**config.mk**
```make
export PLATFORM = asap7
export DESIGN_NAME = cpu_monitor
export DESIGN_NICKNAME = d
export VERILOG_FILES = /design/src/rtl/monitor_pkg.sv /design/src/rtl/monitor_tx.sv /design/src/rtl/cpu_monitor.sv
export SDC_FILE = /design/constraint.sdc
export NUM_CORES = 1
export LEC_CHECK = 0
export BUFFER_PORTS_ARGS = -buffer_cell BUFx4_ASAP7_75t_R
export CAP_MARGIN = 40
export CORE_MARGIN = 1
export CORE_UTILIZATION = 48
export CORNER = WC
export DETAILED_ROUTE_END_ITERATION = 8
export PLACE_DENSITY = 0.68
export SYNTH_ARGS = -nofsm -noshare
export SYNTH_HDL_FRONTEND = slang
export SYNTH_HIERARCHICAL = 1
export SYNTH_MINIMUM_KEEP_SIZE = 0
export SYNTH_SLANG_ARGS = --single-unit
export TNS_END_PERCENT = 1
```
**constraint.sdc**
```tcl
# times in ps, capacitances in fF
create_clock -name clk -period 485 [get_ports clk]
set_input_delay 121.25 -clock clk [delete_from_list [all_inputs] [get_ports clk]]
set_output_delay 121.25 -clock clk [all_outputs]
set_load 0.5 [all_outputs]
```
**src/rtl/monitor_pkg.sv**
```systemverilog
// Shared constants and state encodings for the UART byte-stream monitor.
package monitor_pkg;

  localparam logic [7:0] CMD_W = 8'h57;
  localparam logic [7:0] CMD_R = 8'h52;
  localparam logic [7:0] CMD_G = 8'h47;
  localparam logic [7:0] CMD_H = 8'h48;
  localparam logic [7:0] ACK   = 8'h06;
  localparam logic [7:0] NAK   = 8'h15;

  typedef enum logic [4:0] {
    S_IDLE,
    S_AH,
    S_AL,
    S_LH,
    S_LL,
    S_WDATA,
    S_WSTB,
    S_RADDR,
    S_RWAIT,
    S_RSEND,
    S_TXHOLD,
    S_TXWAIT,
    S_ACK,
    S_GO1,
    S_GO2,
    S_RUN
  } mon_state_t;

  typedef enum logic [1:0] {
    TX_IDLE,
    TX_HOLD,
    TX_WAIT
  } tx_state_t;

  // First bytes that open a command; anything else is answered with NAK.
  function automatic logic is_cmd(input logic [7:0] b);
    return (b == CMD_W) || (b == CMD_R) || (b == CMD_G);
  endfunction

endpackage

```
**src/rtl/monitor_tx.sv**
```systemverilog
// UART transmit handshake: one tx_start pulse, one hold cycle while the
// transmitter raises busy, then wait for busy to drop.
import monitor_pkg::*;

module monitor_tx (
  input  logic       clk,
  input  logic       reset,
  input  logic       send_i,
  input  logic [7:0] data_i,
  input  logic       tx_busy_i,
  output logic       tx_start_o,
  output logic [7:0] tx_data_o,
  output logic       done_o
);

  tx_state_t  state_q;
  logic       tx_start_q;
  logic [7:0] tx_data_q;

  // Launch a byte only when the transmitter is idle, then track its busy window.
  always_ff @(posedge clk) begin
    if (reset) begin
      state_q    <= TX_IDLE;
      tx_start_q <= 1'b0;
      tx_data_q  <= 8'h00;
    end else begin
      tx_start_q <= 1'b0;
      case (state_q)
        TX_IDLE: begin
          if (send_i && !tx_busy_i) begin
            tx_start_q <= 1'b1;
            tx_data_q  <= data_i;
            state_q    <= TX_HOLD;
          end
        end
        // busy only rises the cycle after tx_start, so do not sample it yet
        TX_HOLD: state_q <= TX_WAIT;
        TX_WAIT: begin
          if (!tx_busy_i) state_q <= TX_IDLE;
        end
        default: state_q <= TX_IDLE;
      endcase
    end
  end

  assign tx_start_o = tx_start_q;
  assign tx_data_o  = tx_data_q;
  assign done_o     = (state_q == TX_WAIT) && !tx_busy_i;

endmodule

```
**src/rtl/cpu_monitor.sv**
```systemverilog
// Byte-stream monitor between the UART and the CPU/program memory: loads and
// dumps memory, sets the CPU start address and runs the CPU until it halts.
//
// state   | meaning
// --------+-------------------------------------------------------------
// IDLE    | waiting for a command byte
// AH/AL   | collecting the 16-bit address (upper bits dropped)
// LH/LL   | collecting the 16-bit length
// WDATA   | waiting for the next write data byte
// WSTB    | mem_write strobe cycle, address advances afterwards
// RADDR   | mem_raddr presented
// RWAIT   | registered memory read in flight
// RSEND   | read data handed to the transmitter once it is idle
// TXHOLD  | tx_start cycle, busy not yet valid
// TXWAIT  | waiting for the transmitter to finish
// ACK     | sending ACK or NAK
// GO1/GO2 | start address settled, CPU still in reset
// RUN     | CPU owns memory until it reports halted
import monitor_pkg::*;

module cpu_monitor #(
  parameter int addr_width = 9
) (
  input  logic                  clk,
  input  logic                  reset,
  input  logic [7:0]            rx_data,
  input  logic                  rx_valid,
  output logic [7:0]            tx_data,
  output logic                  tx_start,
  input  logic                  tx_busy,
  output logic [addr_width-1:0] mem_raddr,
  input  logic [7:0]            mem_data_out,
  output logic [addr_width-1:0] mem_waddr,
  output logic [7:0]            mem_data_in,
  output logic                  mem_write,
  output logic                  mem_sel,
  output logic [addr_width-1:0] start_address,
  output logic                  cpu_reset,
  output logic                  cpu_halt,
  input  logic                  cpu_halted
);

  // Only the address-high bits that land inside the memory are kept;
  // supports addr_width from 9 to 16.
  localparam int AHW = addr_width - 8;
  localparam logic [addr_width-1:0] ADDR_ONE = 1;

  mon_state_t            state_q;
  logic [7:0]            cmd_q;
  logic [AHW-1:0]        ah_q;
  logic [7:0]            lh_q;
  logic [addr_width-1:0] addr_q;
  logic [15:0]           rem_q;
  logic [7:0]            ack_byte_q;
  logic                  tx_is_ack_q;
  logic [addr_width-1:0] mem_raddr_q;
  logic [addr_width-1:0] mem_waddr_q;
  logic [7:0]            mem_data_in_q;
  logic                  mem_write_q;
  logic [addr_width-1:0] start_address_q;
  logic                  cpu_reset_q;
  logic                  cpu_halt_q;
  logic                  mem_sel_q;

  logic [addr_width-1:0] addr_rx;
  logic [15:0]           len_rx;
  logic                  tx_send;
  logic [7:0]            tx_byte;
  logic                  tx_done;

  assign addr_rx = {ah_q, rx_data};
  assign len_rx  = {lh_q, rx_data};
  assign tx_send = (state_q == S_RSEND) || (state_q == S_ACK);
  assign tx_byte = (state_q == S_RSEND) ? mem_data_out : ack_byte_q;

  monitor_tx u_tx (
    .clk        (clk),
    .reset      (reset),
    .send_i     (tx_send),
    .data_i     (tx_byte),
    .tx_busy_i  (tx_busy),
    .tx_start_o (tx_start),
    .tx_data_o  (tx_data),
    .done_o     (tx_done)
  );

  // Command parser, memory access sequencing and CPU run control.
  always_ff @(posedge clk) begin
    if (reset) begin
      state_q         <= S_IDLE;
      cmd_q           <= 8'h00;
      ah_q            <= '0;
      lh_q            <= 8'h00;
      addr_q          <= '0;
      rem_q           <= 16'h0000;
      ack_byte_q      <= ACK;
      tx_is_ack_q     <= 1'b0;
      mem_raddr_q     <= '0;
      mem_waddr_q     <= '0;
      mem_data_in_q   <= 8'h00;
      mem_write_q     <= 1'b0;
      start_address_q <= '0;
      cpu_reset_q     <= 1'b1;
      cpu_halt_q      <= 1'b0;
      mem_sel_q       <= 1'b1;
    end else begin
      mem_write_q <= 1'b0;
      case (state_q)
        S_IDLE: begin
          if (rx_valid) begin
            if (is_cmd(rx_data)) begin
              cmd_q   <= rx_data;
              state_q <= S_AH;
            end else begin
              ack_byte_q <= NAK;
              state_q    <= S_ACK;
            end
          end
        end
        S_AH: begin
          if (rx_valid) begin
            ah_q    <= rx_data[AHW-1:0];
            state_q <= S_AL;
          end
        end
        S_AL: begin
          if (rx_valid) begin
            addr_q <= addr_rx;
            if (cmd_q == CMD_G) begin
              start_address_q <= addr_rx;
              state_q         <= S_GO1;
            end else begin
              state_q <= S_LH;
            end
          end
        end
        S_LH: begin
          if (rx_valid) begin
            lh_q    <= rx_data;
            state_q <= S_LL;
          end
        end
        S_LL: begin
          if (rx_valid) begin
            rem_q <= len_rx;
            if (len_rx == 16'h0000) begin
              ack_byte_q <= ACK;
              state_q    <= S_ACK;
            end else if (cmd_q == CMD_W) begin
              state_q <= S_WDATA;
            end else begin
              mem_raddr_q <= addr_q;
              state_q     <= S_RADDR;
            end
          end
        end
        S_WDATA: begin
          if (rx_valid) begin
            mem_waddr_q   <= addr_q;
            mem_data_in_q <= rx_data;
            mem_write_q   <= 1'b1;
            rem_q         <= rem_q - 16'd1;
            state_q       <= S_WSTB;
          end
        end
        S_WSTB: begin
          addr_q <= addr_q + ADDR_ONE;
          if (rem_q != 16'h0000) begin
            state_q <= S_WDATA;
          end else begin
            ack_byte_q <= ACK;
            state_q    <= S_ACK;
          end
        end
        S_RADDR: state_q <= S_RWAIT;
        S_RWAIT: state_q <= S_RSEND;
        S_RSEND: begin
          // the tx block accepts mem_data_out in this same cycle
          if (!tx_busy) begin
            rem_q       <= rem_q - 16'd1;
            addr_q      <= addr_q + ADDR_ONE;
            tx_is_ack_q <= 1'b0;
            state_q     <= S_TXHOLD;
          end
        end
        S_TXHOLD: state_q <= S_TXWAIT;
        S_TXWAIT: begin
          if (tx_done) begin
            if (tx_is_ack_q) begin
              state_q <= S_IDLE;
            end else if (rem_q != 16'h0000) begin
              mem_raddr_q <= addr_q;
              state_q     <= S_RADDR;
            end else begin
              ack_byte_q <= ACK;
              state_q    <= S_ACK;
            end
          end
        end
        S_ACK: begin
          if (!tx_busy) begin
            tx_is_ack_q <= 1'b1;
            state_q     <= S_TXHOLD;
          end
        end
        S_GO1: state_q <= S_GO2;
        S_GO2: begin
          cpu_reset_q <= 1'b0;
          mem_sel_q   <= 1'b0;
          state_q     <= S_RUN;
        end
        S_RUN: begin
          // halted wins over a coincident H byte
          if (cpu_halted) begin
            cpu_reset_q <= 1'b1;
            mem_sel_q   <= 1'b1;
            cpu_halt_q  <= 1'b0;
            ack_byte_q  <= ACK;
            state_q     <= S_ACK;
          end else if (rx_valid && (rx_data == CMD_H)) begin
            cpu_halt_q <= 1'b1;
          end
        end
        default: state_q <= S_IDLE;
      endcase
    end
  end

  assign mem_raddr     = mem_raddr_q;
  assign mem_waddr     = mem_waddr_q;
  assign mem_data_in   = mem_data_in_q;
  assign mem_write     = mem_write_q;
  assign mem_sel       = mem_sel_q;
  assign start_address = start_address_q;
  assign cpu_reset     = cpu_reset_q;
  assign cpu_halt      = cpu_halt_q;

endmodule
```
**asap7_excerpts/config.mk**
```make
# Excerpt of asap7/config.mk
# A value set with ?= is a default, which the design's own settings replace.
export DONT_USE_CELLS          = *x1p*_ASAP7* *xp*_ASAP7*
export DONT_USE_CELLS          += SDF* ICG*
export PLACE_DENSITY ?= 0.60
export MIN_ROUTING_LAYER       ?= M2
export MIN_CLK_ROUTING_LAYER   ?= M4
export MAX_ROUTING_LAYER       ?= M7
```
**asap7_excerpts/tech.lef**
```lef
# Excerpt of asap7/lef/asap7_tech_1x_201209.lef
LAYER M2
  TYPE ROUTING ;
  DIRECTION HORIZONTAL ;
  WIDTH 0.018 ;
  PITCH 0.045 0.036 ;
END M2
LAYER M3
  TYPE ROUTING ;
  DIRECTION VERTICAL ;
  PITCH 0.036 ;
  WIDTH 0.018 ;
END M3
LAYER M4
  TYPE ROUTING ;
  DIRECTION HORIZONTAL ;
  PITCH 0.048 ;
  WIDTH 0.024 ;
END M4
LAYER M5
  TYPE ROUTING ;
  DIRECTION VERTICAL ;
  PITCH 0.048 ;
  WIDTH 0.024 ;
END M5
LAYER M6
  TYPE ROUTING ;
  DIRECTION HORIZONTAL ;
  PITCH 0.064 ;
  WIDTH 0.032 ;
END M6
LAYER M7
  TYPE ROUTING ;
  DIRECTION VERTICAL ;
  PITCH 0.064 ;
  WIDTH 0.032 ;
  TYPE ROUTING ;
  DIRECTION VERTICAL ;
END M7
# Excerpt of asap7/lef/asap7sc7p5t_28_R_1x_220121a.lef
SITE asap7sc7p5t
  CLASS CORE ;
  SIZE 0.054 BY 0.270 ;
END asap7sc7p5t
```
**asap7_excerpts/setRC.tcl**
```tcl
# Excerpt of asap7/setRC.tcl
# Resistance in kohm and capacitance in fF, per um of wire. Final timing uses extracted values instead.
set_layer_rc -layer M2 -resistance 4.62311E-02 -capacitance 1.84542E-01
set_layer_rc -layer M3 -resistance 3.63251E-02 -capacitance 1.53955E-01
set_layer_rc -layer M4 -resistance 2.03083E-02 -capacitance 1.89434E-01
set_layer_rc -layer M5 -resistance 1.93005E-02 -capacitance 1.71593E-01
set_layer_rc -layer M6 -resistance 1.18619E-02 -capacitance 1.76146E-01
set_layer_rc -layer M7 -resistance 1.25311E-02 -capacitance 1.47030E-01
set_wire_rc -signal -resistance 3.23151E-02 -capacitance 1.73323E-01
set_wire_rc -clock -resistance 5.13971E-02 -capacitance 1.44549E-01
```
**asap7_excerpts/cells.lib**
```liberty
/* Excerpt of the cell library that the flow read, with its values unchanged. It holds, for a
   selection of cell families, the type with the most instances after synthesis of the first run. It
   also covers part of the worst setup path after synthesis of the first run. Some of that path's
   arcs have their delay table, in full. All files have the units and conditions of the first. Other
   cells, attributes and tables are omitted. */
/* asap7/lib/NLDM/asap7sc7p5t_AO_RVT_SS_nldm_211120.lib.gz */
library (asap7sc7p5t_AO_RVT_SS_nldm_211120) {
  delay_model : table_lookup;
  capacitive_load_unit (1,ff);
  leakage_power_unit : "1pW";
  time_unit : "1ps";
  voltage_unit : "1V";
  input_threshold_pct_fall : 50;
  input_threshold_pct_rise : 50;
  nom_temperature : 100;
  nom_voltage : 0.63;
  output_threshold_pct_fall : 50;
  output_threshold_pct_rise : 50;
  slew_lower_threshold_pct_fall : 10;
  slew_lower_threshold_pct_rise : 10;
  slew_upper_threshold_pct_fall : 90;
  slew_upper_threshold_pct_rise : 90;
  operating_conditions (PVT_0P63V_100C) {
    process : 1;
    temperature : 100;
    voltage : 0.63;
  }
  cell (AO21x1_ASAP7_75t_R) {
    area : 0.08748;
    leakage_power () {
      value : 1595.57;
    }
    pin (Y) {
      direction : output;
      function : "(A1 * A2) + (B)";
      max_capacitance : 46.08;
    }
    pin (A1) {
      direction : input;
      capacitance : 0.514506;
    }
    pin (A2) {
      direction : input;
      capacitance : 0.528252;
    }
    pin (B) {
      direction : input;
      capacitance : 0.529141;
    }
  }
}
/* asap7/lib/NLDM/asap7sc7p5t_INVBUF_RVT_SS_nldm_220122.lib.gz */
library (asap7sc7p5t_INVBUF_RVT_SS_nldm_211120) {
  lu_table_template (delay_template_7x7_x1) {
    variable_1 : input_net_transition;
    variable_2 : total_output_net_capacitance;
  }
  cell (BUFx2_ASAP7_75t_R) {
    area : 0.0729;
    leakage_power () {
      value : 1885.9;
    }
    pin (Y) {
      direction : output;
      function : "A";
      max_capacitance : 92.16;
    }
    pin (A) {
      direction : input;
      capacitance : 0.5065;
    }
  }
  cell (BUFx3_ASAP7_75t_R) {
    area : 0.08748;
    pin (Y) {
      direction : output;
      function : "A";
      max_capacitance : 92.16;
      timing () {
        related_pin : "A";
        timing_sense : positive_unate;
        timing_type : combinational;
        cell_fall (delay_template_7x7_x1) {
          index_1 ("5, 10, 20, 40, 80, 160, 320");
          index_2 ("1.44, 2.88, 5.76, 11.52, 23.04, 46.08, 92.16");
          values ( \
            "24.8193, 28.1881, 33.8516, 43.8214, 62.7618, 100.097, 174.548", \
            "26.432, 29.8185, 35.4588, 45.4512, 64.3912, 101.754, 176.216", \
            "30.0864, 33.4763, 39.1304, 49.1311, 68.0859, 105.434, 179.877", \
            "37.0392, 40.4033, 46.0787, 56.0753, 74.8951, 112.239, 186.67", \
            "47.6339, 51.3206, 57.2445, 67.4644, 86.3942, 123.388, 197.774", \
            "61.529, 65.5229, 72.0153, 82.5057, 101.724, 138.992, 212.794", \
            "79.2514, 83.8899, 91.0093, 102.165, 121.673, 158.937, 233.361" \
          );
        }
      }
    }
    pin (A) {
      direction : input;
      capacitance : 0.587707;
    }
  }
  cell (INVx1_ASAP7_75t_R) {
    area : 0.04374;
    leakage_power () {
      value : 707.158;
    }
    pin (Y) {
      direction : output;
      function : "!A";
      max_capacitance : 46.08;
    }
    pin (A) {
      direction : input;
      capacitance : 0.578766;
    }
  }
}
/* asap7/lib/NLDM/asap7sc7p5t_OA_RVT_SS_nldm_211120.lib.gz */
library (asap7sc7p5t_OA_RVT_SS_nldm_211120) {
  lu_table_template (delay_template_7x7_x1) {
    variable_1 : input_net_transition;
    variable_2 : total_output_net_capacitance;
  }
  cell (OA211x2_ASAP7_75t_R) {
    area : 0.11664;
    leakage_power () {
      value : 2244.72;
    }
    pin (Y) {
      direction : output;
      function : "(A1 * B * C) + (A2 * B * C)";
      max_capacitance : 92.16;
    }
    pin (A1) {
      direction : input;
      capacitance : 0.452518;
    }
    pin (A2) {
      direction : input;
      capacitance : 0.481403;
    }
    pin (B) {
      direction : input;
      capacitance : 0.364942;
    }
    pin (C) {
      direction : input;
      capacitance : 0.375156;
    }
  }
  cell (OA31x2_ASAP7_75t_R) {
    area : 0.2187;
    pin (Y) {
      direction : output;
      function : "(A1 * B1) + (A2 * B1) + (A3 * B1)";
      max_capacitance : 92.16;
      timing () {
        related_pin : "A2";
        timing_sense : positive_unate;
        timing_type : combinational;
        cell_rise (delay_template_7x7_x1) {
          index_1 ("5, 10, 20, 40, 80, 160, 320");
          index_2 ("1.44, 2.88, 5.76, 11.52, 23.04, 46.08, 92.16");
          values ( \
            "37.2779, 43.5058, 54.0489, 73.3012, 110.555, 184.541, 332.184", \
            "38.7328, 44.9407, 55.5139, 74.7797, 112.031, 186.016, 333.66", \
            "41.8311, 48.0502, 58.6208, 77.8768, 115.149, 189.126, 336.784", \
            "48.7546, 54.9563, 65.3906, 84.649, 122.004, 196.045, 343.724", \
            "60.5088, 66.8286, 77.4317, 96.7487, 134.014, 208.017, 355.68", \
            "78.4317, 85.0148, 95.9165, 115.41, 152.818, 226.816, 374.503", \
            "104.382, 111.762, 123.174, 142.887, 180.246, 254.34, 402.377" \
          );
        }
      }
    }
    pin (A1) {
      direction : input;
      capacitance : 0.82115;
    }
    pin (A2) {
      direction : input;
      capacitance : 0.825409;
    }
    pin (A3) {
      direction : input;
      capacitance : 1.00409;
    }
    pin (B1) {
      direction : input;
      capacitance : 0.466158;
    }
  }
}
/* asap7/lib/NLDM/asap7sc7p5t_SEQ_RVT_SS_nldm_220123.lib */
library (asap7sc7p5t_SEQ_RVT_SS_nldm_220123) {
  cell (DFFHQNx1_ASAP7_75t_R) {
    area : 0.2916;
    leakage_power () {
      value : 3148.24;
    }
    pin (QN) {
      direction : output;
      function : "IQN";
      max_capacitance : 46.08;
    }
    pin (CLK) {
      direction : input;
      capacitance : 0.446638;
    }
    pin (D) {
      direction : input;
      capacitance : 0.524726;
    }
    ff (IQN,IQNN) {
      clocked_on : "CLK";
      next_state : "!D";
    }
  }
}
/* asap7/lib/NLDM/asap7sc7p5t_SIMPLE_RVT_SS_nldm_211120.lib.gz */
library (asap7sc7p5t_SIMPLE_RVT_SS_nldm_211120) {
  lu_table_template (delay_template_7x7_x1) {
    variable_1 : input_net_transition;
    variable_2 : total_output_net_capacitance;
  }
  cell (NOR2x2_ASAP7_75t_R) {
    area : 0.1458;
    pin (Y) {
      direction : output;
      function : "(!A * !B)";
      max_capacitance : 92.16;
      timing () {
        related_pin : "B";
        timing_sense : negative_unate;
        timing_type : combinational;
        cell_fall (delay_template_7x7_x1) {
          index_1 ("5, 10, 20, 40, 80, 160, 320");
          index_2 ("1.44, 2.88, 5.76, 11.52, 23.04, 46.08, 92.16");
          values ( \
            "10.3059, 13.9895, 21.1008, 35.1225, 63.0514, 118.84, 230.519", \
            "12.0117, 15.7406, 22.9417, 36.9486, 64.8714, 120.69, 232.24", \
            "15.6109, 19.4243, 26.5561, 40.7421, 68.6444, 124.404, 235.833", \
            "20.764, 25.9905, 34.0992, 48.1849, 76.2921, 132.044, 243.336", \
            "28.0662, 35.3628, 46.5631, 63.4651, 91.5749, 147.092, 258.34", \
            "38.5984, 48.7032, 64.3616, 87.7314, 122.444, 178.716, 288.761", \
            "54.1154, 67.5355, 89.3344, 121.215, 169.709, 239.811, 352.845" \
          );
        }
      }
    }
    pin (A) {
      direction : input;
      capacitance : 1.81013;
    }
    pin (B) {
      direction : input;
      capacitance : 1.92722;
    }
  }
}
```
# After elaboration in Yosys (flattened, before gate mapping)
# Cells that the tools add are included.
# W data, S select, Z words.
[totals] reg_bits=105 in_bits=21 out_inout_bits=48 word_cells=153
[op_classes] add_sub_neg=2 n_eq_ne=42 mux=53 bitwise=2 reduce_logical=36
[ops] operator="$pmux W5 S15" n=1
[ops] operator="$mux W8" n=9
[ops] operator="$mux W9" n=8
[ops] operator="$eq A8 B7 Y1 const B" n=6
[ops] operator="$mux W16" n=3
[ops] operator="$pmux W16 S3" n=1
[ops] operator="$mux W5" n=9
[ops] operator="$eq A5 B4 Y1 const B" n=8
[ops] operator="$pmux W8 S5" n=1
[ops] operator="$ne A2 B2 Y1 const B" n=18
[ops] operator="$pmux W9 S3" n=1
[ops] operator="$mux W4" n=6
[ops] operator="$eq A5 B3 Y1 const B" n=4
[ops] operator="$pmux W9 S2" n=1
[ops] operator="$logic_not A16 Y1" n=1
[ops] operator="$reduce_bool A16 Y1" n=1
[ops] operator="$sub A16 B1 Y16 const B" n=1
[ops] operator="$reduce_and A2 Y1" n=7
[ops] operator="$reduce_and A3 Y1" n=4
[ops] operator="$eq A5 B2 Y1 const B" n=2
[ops] operator="$add A9 B1 Y9 const B" n=1
[ops] operator="$reduce_and A9 Y1" n=1
[ops] operator="$reduce_and A8 Y1" n=1
[ops] operator="$reduce_bool A2 Y1" n=4
[ops] operator="other kinds (19)" n=36

# Depth between registers and ports, before layout
# Gate-level depths: netlist of the first run.
[depth] word_depth=6 ltp_mapped=9 mapped_depth_nobuf=8

# Hierarchy
# The synthesis of the first run kept the hierarchy.
[modules_own_cells] module="cpu_monitor" instances=1 cells_each=618 area_per_inst_um2=75.000 seq_area_each_um2=25.369
[modules_own_cells] module="monitor_tx" instances=1 cells_each=60 area_per_inst_um2=7.305 seq_area_each_um2=3.208

# Worst setup path before layout of the first run
# No wires, ideal clock.
[synth_path] path_type="input -> register" start="in rx_data[2]" end="reg mem_raddr_q[0] (netlist: mem_raddr[0])" setup_time_ps=7.9 t_arrival_ps=470.4 required_time_ps=477.1 slack_ps=6.6 path_stages=8 path_buffers=2 cell_sequence="BUFx3 -> INVx1 -> AND5x2 -> AND5x2 -> OA31x2 -> NOR2x2 -> OA211x2 -> BUFx6f"
[synth_between] elab_chain_cells=3
[synth_rtl] element="start, declared" line="cpu_monitor.sv:26" rtl="input logic [7:0] rx_data,"
[synth_rtl] element="$logic_not A16 Y1" line="cpu_monitor.sv:146" rtl="if (len_rx == 16'h0000) begin"
[synth_rtl] element="$ne A2 B2 Y1 (no source line)"
[synth_rtl] element="$reduce_and A7 Y1 (no source line)"
[synth_rtl] element="end signal, assigned" line="cpu_monitor.sv:152" rtl="mem_raddr_q <= addr_q;"
[synth_rtl] element="end signal, assigned" line="cpu_monitor.sv:192" rtl="mem_raddr_q <= addr_q;"
[synth_rtl] element="end, declared" line="cpu_monitor.sv:56" rtl="logic [addr_width-1:0] mem_raddr_q;"
# Every way passes these cells.
# A chain may end at the register's enable or synchronous reset.

# Cells and area after synthesis of the first run, for the excerpt's cell types
[synth_cells_by_type] cell="DFFHQNx1" n=98 area_um2=28.577
[synth_cells_by_type] cell="INVx1" n=95 area_um2=4.155
[synth_cells_by_type] cell="BUFx2" n=68 area_um2=4.957
[synth_cells_by_type] cell="AO21x1" n=58 area_um2=5.074
[synth_cells_by_type] cell="OA211x2" n=54 area_um2=6.299
[synth_cells_by_type] cell="BUFx3" n=4 area_um2=0.350
[synth_cells_by_type] cell="OA31x2" n=1 area_um2=0.219
[synth_cells_by_type] cell="NOR2x2" n=1 area_um2=0.146
[synth_cells_by_type] cell="other types (38)" n=299 area_um2=32.528
[synth_cells_by_type] cell="total" n=678 area_um2=82.304

# Slew, load and delay along the worst setup path after synthesis of the first run
# No wires, ideal clock.
[synth_launch] path_type="input -> register" port_arrival_ps=121.2
[synth_arcs] cell="BUFx3" pins="A -> Y" edge_in_out="fall -> fall" input_transition_ps=0.0 fanout=8 load_cap_fF=5.09 arc_delay_ps=30.9 out_arrival_ps=152.2
[synth_arcs] cell="INVx1" pins="A -> Y" edge_in_out="fall -> rise" input_transition_ps=24.3 fanout=1 load_cap_fF=0.93 arc_delay_ps=17.8 out_arrival_ps=169.9
[synth_arcs] cell="AND5x2" pins="A -> Y" edge_in_out="rise -> rise" input_transition_ps=20.9 fanout=2 load_cap_fF=1.79 arc_delay_ps=50.7 out_arrival_ps=220.7
[synth_arcs] cell="AND5x2" pins="E -> Y" edge_in_out="rise -> rise" input_transition_ps=28.2 fanout=4 load_cap_fF=2.33 arc_delay_ps=66.6 out_arrival_ps=287.3
[synth_arcs] cell="OA31x2" pins="A2 -> Y" edge_in_out="rise -> rise" input_transition_ps=32.2 fanout=10 load_cap_fF=6.45 arc_delay_ps=65.0 out_arrival_ps=352.3
[synth_arcs] cell="NOR2x2" pins="B -> Y" edge_in_out="rise -> fall" input_transition_ps=55.3 fanout=9 load_cap_fF=4.33 arc_delay_ps=34.2 out_arrival_ps=386.6
[synth_arcs] cell="OA211x2" pins="A2 -> Y" edge_in_out="fall -> fall" input_transition_ps=39.7 fanout=1 load_cap_fF=1.12 arc_delay_ps=56.8 out_arrival_ps=443.4
[synth_arcs] cell="BUFx6f" pins="A -> Y" edge_in_out="fall -> fall" input_transition_ps=22.9 fanout=1 load_cap_fF=0.52 arc_delay_ps=27.0 out_arrival_ps=470.4
[synth_path_end] t_arrival_ps=470.4 required_time_ps=477.1 slack_ps=6.6

==> flow_summary.ini, run 1 <==
[setup_path]
setup.worst_path.start_class = register
r2r_start = state_q[2]
worst_path_largest_cell_delay_ps = 124
path_max_fanout = 10
path_cells = BUFx2, NOR3x1, AO32x1, OR3x1, AOI21x1, OA211x2, AOI211x1
worst_setup_path_end_kind = register
cp_slowest_cell = DFFHQNx1
reg2reg_to = state_q[0]
arrival_ps = 554
worst_ep_required_time_ps = 565
reg2reg_depth = 7
r2r_setup_slack_ps = 11
crit_type = register to register

[routing]
dr.pass1.iters = 7
drtAntennaViolNets = 0
viasPerCell = 7.294
drt_wl_total_um = 1708
drc = 0
wl_per_cell_um = 2.053
vias = 6069
drt_iter0_markers = 85

[timing]
final-setup-viol-count = 0
rsz0062_at_grt = no
max_clock_freq_mhz = 2110
slew_headroom = 0.5075
tightest_slew_ps = 157.6
timing.hold.ws_ps = 62.59
hold_viol = 0
setup_tns_ps = 0
slew_viol_final = 0
skew_ps = 7.820
fin_crit_sh = 0.9772
post-route-min-period_ps = 473.9

[pwr]
p_switching_mw = 0.2576
powerDensity_nw_per_um2 = 7727
power_frac_comb = 0.467
seqPwrFrac = 0.358
power.internal_mw = 0.4474
max-vdd-ir-drop_mv = 2.559
p_leak_nw = 1303
p_sw_frac = 0.3647
clockPowerShare = 0.175

[die]
ios = 69
rows = 48
die-height_um = 15.09
initial_utilization = 0.4860
dieArea_sq_um = 227.8
die-width_um = 15.09
core_sq_um = 169.4

[min_path]
hold_end = u_tx/tx_start_o
hp-start = reset
holdPathStages = 2
hp-class = input pin to register

[cells_and_area]
final_common_cell = DFFHQNx1
nets = 752
fillers = 872
drive_above_1_share = 0.3899
diodes = 0
final_cell_mix = 98 x DFFHQNx1, 93 x INVx1, 77 x BUFx4
final_cells = 832
area_growth_pct = 11.07

[synth]
yosysWarnings = 33
syn_area_sq_um = 82.30
synthCells = 678
ys.flop_type = DFFHQNx1
synth_cell_types = 46
synth_fp_nets = 699
synthArstFlopShare = 0
yosysSeqAreaShare = 0.3472
syn_area_per_cell_sq_um = 0.1214
ys_ff_latch = 98

[global_routing]
grt_pass1_wl_um = 2676
grt_pass1_vias = 5527
grt_max_degree = 40
grt_usage = 0.09096
gr-total-overflow = 0

[clock_network]
clock_sinks = 98
cts-root-buf = BUFx4
clk_pin_slew_ps = 46
cts_tree = built
h-tree-depth = 3
cts_buffers = 9
insertion_delay_ps = 100
clk_path_buf_depth = 2

[outcome]
status = completed

[job]
drv_cap = 0

[place]
port_buffers = 68
dp_hpwl_um = 1276
placed_cells = 812
place_congestion = 0.5357
[power groups by stage]
stage | registers (mW) | logic [mW] | clock network, mW
global placement | 0.261 | 0.320 | 0
global route | 0.255 | 0.346 | 0.130
detailed placement | 0.262 | 0.323 | 0
finish | 0.253 | 0.330 | 0.124
floorplan | 0.257 | 0.290 | 0
CTS | 0.253 | 0.324 | 0.125
[synth_stat cells (5+ instances only)]
| cell | count | area, sq um |
|---|---|---|
| INVx1 | 95 | 4.155 |
| AOI21x1 | 21 | 2.449 |
| DFFHQNx1 | 98 | 28.58 |
| AND5x1 | 10 | 1.166 |
| AND4x1 | 6 | 0.6124 |
| NAND2x1 | 42 | 3.674 |
| OA211x2 | 54 | 6.299 |
| OR3x1 | 21 | 1.837 |
| NOR2x1 | 30 | 2.624 |
| OA21x2 | 18 | 1.837 |
| AO32x1 | 5 | 0.5832 |
| AND3x1 | 23 | 2.012 |
| AND2x2 | 25 | 2.187 |
| OAI21x1 | 6 | 0.6998 |
| AND4x2 | 6 | 0.6998 |
| AO21x2 | 8 | 0.8165 |
| AO21x1 | 58 | 5.074 |
| BUFx6f | 13 | 1.895 |
| BUFx2 | 68 | 4.957 |
| OR4x1 | 9 | 0.9185 |
| AO22x1 | 5 | 0.6561 |
[metal layers]
metal,GRT usage,vias up,routed length (um)
M6,0,0,0
M5,0.03170,0,56
M4,0.01844,65,137
M2,0.2059,3284,667
M1,-,2388,-
M7,0,-,0
M3,0.1852,332,847
[how the worst max path moves through the flow]
stage	start	end	slack (ps)	cells after the start
floorplan	rx_data[2]	mem_raddr[0]	7	8
global placement	rx_data[6]	state_q[0]	-13	7
detailed placement	rx_data[6]	state_q[0]	-15	7
CTS	state_q[3]	addr_q[8]	4	7
global route	state_q[3]	state_q[0]	0.6	7
finish	state_q[2]	state_q[0]	11	7
[cell type report]
| class | count | area, sq um | area share |
|---|---|---|---|
| multi-input combinational | 389 | 40.93 | 0.4477 |
| sequential | 98 | 28.58 | 0.3126 |
| timing repair buffer | 134 | 12.20 | 0.1335 |
| inverter | 99 | 4.461 | 0.04880 |
| tap | 96 | 2.799 | 0.03062 |
| clock buffer | 11 | 1.560 | 0.01707 |
| clock inverter | 5 | 0.8894 | 0.009729 |
[metrics by stage]
| step | area (sq um) | util | setup slack (ps) | total power, mW |
|---|---|---|---|---|
| after floorplan | 82.30 | - | 6.648 | 0.5470 |
| final | 91.42 | 0.5398 | 11.06 | 0.7064 |
| after global placement | 88.53 | 0.5227 | -12.70 | 0.5810 |
| after global routing | 91.42 | 0.5398 | 0.6312 | 0.7305 |
| after detailed placement | 88.53 | 0.5227 | -14.77 | 0.5845 |
| after CTS | 90.98 | 0.5372 | 4.439 | 0.7013 |
[critical path: cells and delay by family (launching register included)]
kind | cells | cell delay, ps
and+or+nand+nor | 2 | 96
DFF | 1 | 124
AOI/OAI and AO/OA | 4 | 165
buffers and inverters | 1 | 69
[cell families (layout without fill, tap and decap cells)]
| logic type | after synthesis | count (layout) | share of synthesized area |
|---|---|---|---|
| AND/OR/NAND/NOR | 191 | 191 | 0.2282 |
| flip-flops | 98 | 98 | 0.3472 |
| XOR/XNOR | 2 | 2 | 0.003897 |
| adder cells (fa/ha/maj) | 1 | 1 | 0.001594 |
| buffers and inverters | 191 | 249 | 0.1562 |
| AO/OA/AOI/OAI | 195 | 195 | 0.2629 |
[registers in the layout, indices dropped and copies added, names as in the netlist, 2 cells and up]
register and cells:
addr_q 9, rem_q 16, lh_q 8, mem_waddr 9, mem_data_in 8, start_address 9, mem_raddr 9, state_q 4
ack_byte_q 2, cmd_q 8, u_tx/state_q 2, u_tx/tx_data_o 8
[repair_timing]
| action | in CTS | in global routing |
|---|---|---|
| gates resized for setup | 0 | 2 |
| endpoints found under the setup margin | 0 | 6 |
| hold buffers | 0 | 0 |
| setup buffers | 0 | 4 |
| endpoints found under the hold margin | 0 | 0 |
Power figures use the tool's default switching activity.
==> run 2: changes to the inputs <==
CORE_MARGIN = not set   (was 1)
CORE_UTILIZATION = 54   (was 48)
PLACE_DENSITY = 0.75   (was 0.68)
==> run 2 against run 1 <==
  * The flow now finishes with violations (setup timing)
  * Fmax shrank 2.9%
  * Critical path type unchanged
  * Largest cell class unchanged
  * Setup slack got worse by 14 ps
  * Core utilization rose by 7.0 points
  * Sequential cell count unchanged
  * Highest routed layer unchanged
==> flow_summary.ini, run 2 (synthesized netlist as in run 1, its figures left out) <==
[die]
dieArea_sq_um = 205.8
core_sq_um = 149.6
rows = 45
initial_utilization = 0.5502
ios = 69
die-height_um = 14.35
die-width_um = 14.35

[cells_and_area]
drive_above_1_share = 0.3856
final_cell_mix = 98 x DFFHQNx1, 94 x INVx1, 77 x BUFx4
area_growth_pct = 10.91
final_cells = 824
nets = 750
utilization = 0.6102
top_register = rem_q
diodes = 0
largest_reg_flops = 16
final_common_cell = DFFHQNx1
fillers = 805

[min_path]
hp-start = reset
hold_end = tx_is_ack_q
hp-class = input pin to register
holdPathStages = 2

[setup_path]
arrival_ps = 564
cp_common_cell = BUFx2
setup.worst_path.start_class = register
worst_setup_path_end_kind = register
reg2reg_depth = 7
crit_family = compound AO/OA/AOI/OAI gates
r2r_start = state_q[0]
startpoint = state_q[0]
cp_slowest_cell = DFFHQNx1
reg2reg_to = addr_q[0]
worst_ep_required_time_ps = 561
path_cells = NOR2x1, BUFx2, AND2x2, BUFx2, AO21x1, OA211x2, AOI211x1
cp_num_cells = 7
worst_path_largest_cell_delay_ps = 124
crit_type = register to register
path_max_fanout = 7
crit_buf_inv = 2
r2r_setup_slack_ps = -3

[timing]
fin_ws_ps = -3.156
timing.hold.ws_ps = 62.54
post-route-min-period_ps = 488.2
hold_viol = 0
tightest_slew_ps = 137.3
rsz0062_at_grt = yes
slew_viol_final = 0
skew_ps = 8.067
setup_tns_ps = -3.156
fin_crit_sh = 1.007
slew_headroom = 0.5708
max_clock_freq_mhz = 2049
final-setup-viol-count = 1

[pwr]
max-vdd-ir-drop_mv = 2.259
p_leak_nw = 1310
powerDensity_nw_per_um2 = 7930

[place]
placed_cells = 803
place_ws_ps = -18.75
port_buffers = 68
place_congestion = 0.5537
dp_hpwl_um = 1246

[global_routing]
grt_use_m4 = 0.02151
gr-total-overflow = 0
grt_pass1_vias = 5597
top_usage_layer = M2
grt_usage = 0.09945
grt_util_m2 = 0.2192
grt_pass1_wl_um = 2690
m3_usage = 0.2054
grt_max_degree = 36

[routing]
vias = 6067
viasPerCell = 7.363
drt_wl_total_um = 1661
dr.pass1.iters = 4
drc = 0
drt_iter0_markers = 164
wl_per_cell_um = 2.016
drtAntennaViolNets = 0

[clock_network]
clock_sinks = 98
h-tree-depth = 3
cts_buffers = 9
cts-root-buf = BUFx4
clk_pin_slew_ps = 47
insertion_delay_ps = 100
cts-resized-gates = 0
hold_buffers = 0
cts_tree = built
clk_path_buf_depth = 2

[outcome]
violations = setup timing
status = finished with violations

[job]
drv_cap = 0
==> run 2: cell count changes in the layout (fill, tap and decap cells not counted), sizes merged <==
| cell | delta |
|---|---|
| INV | -1 |
| CKINVDC | -1 |
==> run 2: metrics by stage <==
stage,power (mW),instance area (sq um)
global route,0.7470,91.29
global placement,0.5798,88.21
floorplan,0.5470,82.30
finish,0.7239,91.29
CTS,0.7210,91.05
detailed placement,0.5845,88.21
==> run 2: what timing repair did <==
action	CTS	global route
setup buffers	2	3
pin swaps	1	1
setup endpoints to repair	1	7
==> run 2: worst max path at each step <==
stage / endpoint / slack [ps]
after floorplan: mem_raddr[0] / 7
after global placement: state_q[0] / -12
after detailed placement: state_q[0] / -19
after CTS: addr_q[0] / 0.4
after global routing: addr_q[0] / -16
final: addr_q[0] / -3
==> run 2: final cells by class <==
class	count	area [sq um]	share of cell area
multi-input cells	389	40.87	0.4477
flip-flops and latches	98	28.58	0.3130
repair buffers	132	12.07	0.1322
inverters	99	4.447	0.04871
well taps	90	2.624	0.02875
clock buffers	13	2.114	0.02316
clock inverters	3	0.5832	0.006389
==> run 2: per-layer routing <==
layer / up-vias / routed length (um)
M6: 0 / 0
M4: 76 / 132
M5: 0 / 61
M7: - / 0
M1: 2384 / -
M2: 3236 / 620
M3: 371 / 848
==> run 2: where the power goes <==
part / internal (mW) / leakage [nW] / switching [mW] / total [mW]
Sequential: 0.234 / 252 / 0.0182 / 0.252
Clock: 0.0724 / 47.4 / 0.0693 / 0.142
Combinational: 0.159 / 1010 / 0.171 / 0.330
Total: 0.465 / 1310 / 0.258 / 0.724
==> run 2: worst reg2reg max path: cells and delay by family, from the launching register on <==
family,cells,stage delay [ps]
AOI/OAI and AO/OA,3,150
DFF,1,124
buffers and inverters,2,97
and+or+nand+nor,2,94
==> run 3: changes to the inputs <==
CELL_PAD_IN_SITES_DETAIL_PLACEMENT = 1   (was not set)
CELL_PAD_IN_SITES_GLOBAL_PLACEMENT = 2   (was not set)
CORE_ASPECT_RATIO = 1.5   (was not set)
CORE_UTILIZATION = 35   (was 54)
==> run 3 against run 2 <==
  * The flow now finishes without violations
  * Cell area is 1.8% higher
  * Global-route usage is 2.1 points lower
  * Clock skew is 1.6 ps higher
  * First-iteration DRC count is 41% lower
  * Fmax is 4.4% higher
  * Setup slack better by 21 ps
  * Routed wire length is 17% higher
  * Sequential share of layout area is 0.55 points lower
  * Cell count is 6.3% higher
  * Die area is 47% higher
  * Power is 1.1% lower
  * Critical endpoint is now rem_q[4]
  * Largest cell class unchanged
  * Highest routed layer unchanged
==> flow_summary.ini, run 3 (synthesized netlist as in run 1, its figures left out) <==
[cells_and_area]
final_common_cell = DFFHQNx1
drive_above_1_share = 0.3889
top_register = rem_q
fillers = 1469
utilization = 0.3999
final_cells = 876
diodes = 0
nets = 754
area_growth_pct = 12.91
final_cell_mix = 98 x DFFHQNx1, 94 x INVx1, 77 x BUFx4
largest_reg_flops = 16

[routing]
m3WireLength_um = 1093
drc = 0
drtAntennaViolNets = 0
wl_m2_um = 713
dr.pass1.iters = 3
drt_wl_total_um = 1940
vias = 6043
drt_iter0_markers = 97
wl_per_cell_um = 2.215
viasPerCell = 6.898
wl_m4_um = 86

[setup_path]
startpoint = state_q[3]
crit_type = register to register
setup.worst_path.start_class = register
r2r_start = state_q[3]
cp_slowest_cell = DFFHQNx1
worst_ep_required_time_ps = 564
worst_setup_path_end_kind = register
path_max_fanout = 17
cp_common_cell = BUFx2
worst_path_largest_cell_delay_ps = 117
crit_buf_inv = 3
crit_family = buffers and inverters
path_cells = BUFx2, AND3x1, OA21x2, BUFx2, NAND2x1, AO221x1, INVx1
arrival_ps = 547

[pwr]
powerDensity_nw_per_um2 = 7708
power.total_mw = 0.7163
max-vdd-ir-drop_mv = 2.084
p_leak_nw = 1305

[place]
port_buffers = 68
dp_hpwl_um = 1514
place_congestion = 0.5748
placed_cells = 856

[global_routing]
grt_usage = 0.07841
gr-total-overflow = 0
grt_max_degree = 36
grt_pass1_vias = 5787
grt_pass1_wl_um = 2989

[clock_network]
cts_tree = built
clock_sinks = 98
hold_buffers = 0
cts_buffers = 9
h-tree-depth = 3
clk_pin_slew_ps = 48
cts-resized-gates = 0
cts-root-buf = BUFx4
clk_path_buf_depth = 2
insertion_delay_ps = 102
post-cts-setup-buffer-count = 0

[timing]
final-setup-viol-count = 0
slew_viol_final = 0
tightest_slew_ps = 155.8
rsz0062_at_grt = no
skew_ps = 9.704
post-route-min-period_ps = 467.4
max_clock_freq_mhz = 2140
slew_headroom = 0.5132
fin_crit_sh = 0.9636
hold_viol = 0

[job]
drv_cap = 0

[min_path]
hp-start = reset
hp-class = input pin to register

[die]
initial_utilization = 0.3542
die-width_um = 14.52
core_sq_um = 232.4
rows = 69
die-height_um = 20.78
ios = 69
dieArea_sq_um = 301.7

[outcome]
status = completed
run 3: cell count changes in the layout (fill, tap and decap cells not counted), sizes merged:
cell / change
CKINVDC: +2
BUF: +2
run 3: worst register-to-register path: cells and delay by family (launching register included):
kind	cells	stage delay, ps
AO/OA/AOI/OAI	2	124
AND/OR/NAND/NOR	2	69
flip-flops	1	117
buffers and inverters	3	138
run 3: path summary, 6_finish.rpt:
| check | endpoint | slack, ps | cells past startpoint |
|---|---|---|---|
| max | rem_q[4] | 18 | 7 |
| min | u_tx/tx_start_o | 61 | 2 |
| max reg2reg | rem_q[4] | 18 | 7 |
| min reg2reg | cmd_q[6] | 80 | 1 |
run 3: cell type report:
type | instances | area, sq um | share of cell area
Multi-Input combinational cell | 389 | 40.87 | 0.4398
Tap cell | 138 | 4.024 | 0.04330
Timing Repair Buffer | 136 | 12.25 | 0.1318
Inverter | 99 | 4.447 | 0.04785
Clock buffer | 11 | 1.560 | 0.01679
Sequential cell | 98 | 28.58 | 0.3075
Clock inverter | 5 | 1.210 | 0.01302
run 3: layer usage:
layer  global-route usage  part of all wire
M3                 0.1828              0.56
M6                      0                 0
M7                      0                 0
M4                0.01473             0.044
M2                 0.1579              0.37
M5                0.01976             0.024
run 3: through the flow:
step | instance area (sq um) | hold WS [ps] | setup TNS (ps) | setup WS [ps]
detailed placement | 89.86 | 80.31 | -79.62 | -11.38
finish | 92.93 | 61.37 | 0 | 17.64
global placement | 89.86 | 79.31 | -35.99 | -9.158
CTS | 92.63 | 58.57 | 0 | 15.36
global route | 92.93 | 55.10 | 0 | 3.576
floorplan | 82.30 | 75.82 | 0 | 6.648
run 3: power by group:
group,switching [mW],internal (mW)
combinational,0.176,0.160
clock,0.0729,0.0560
sequential,0.0175,0.234
total,0.266,0.449
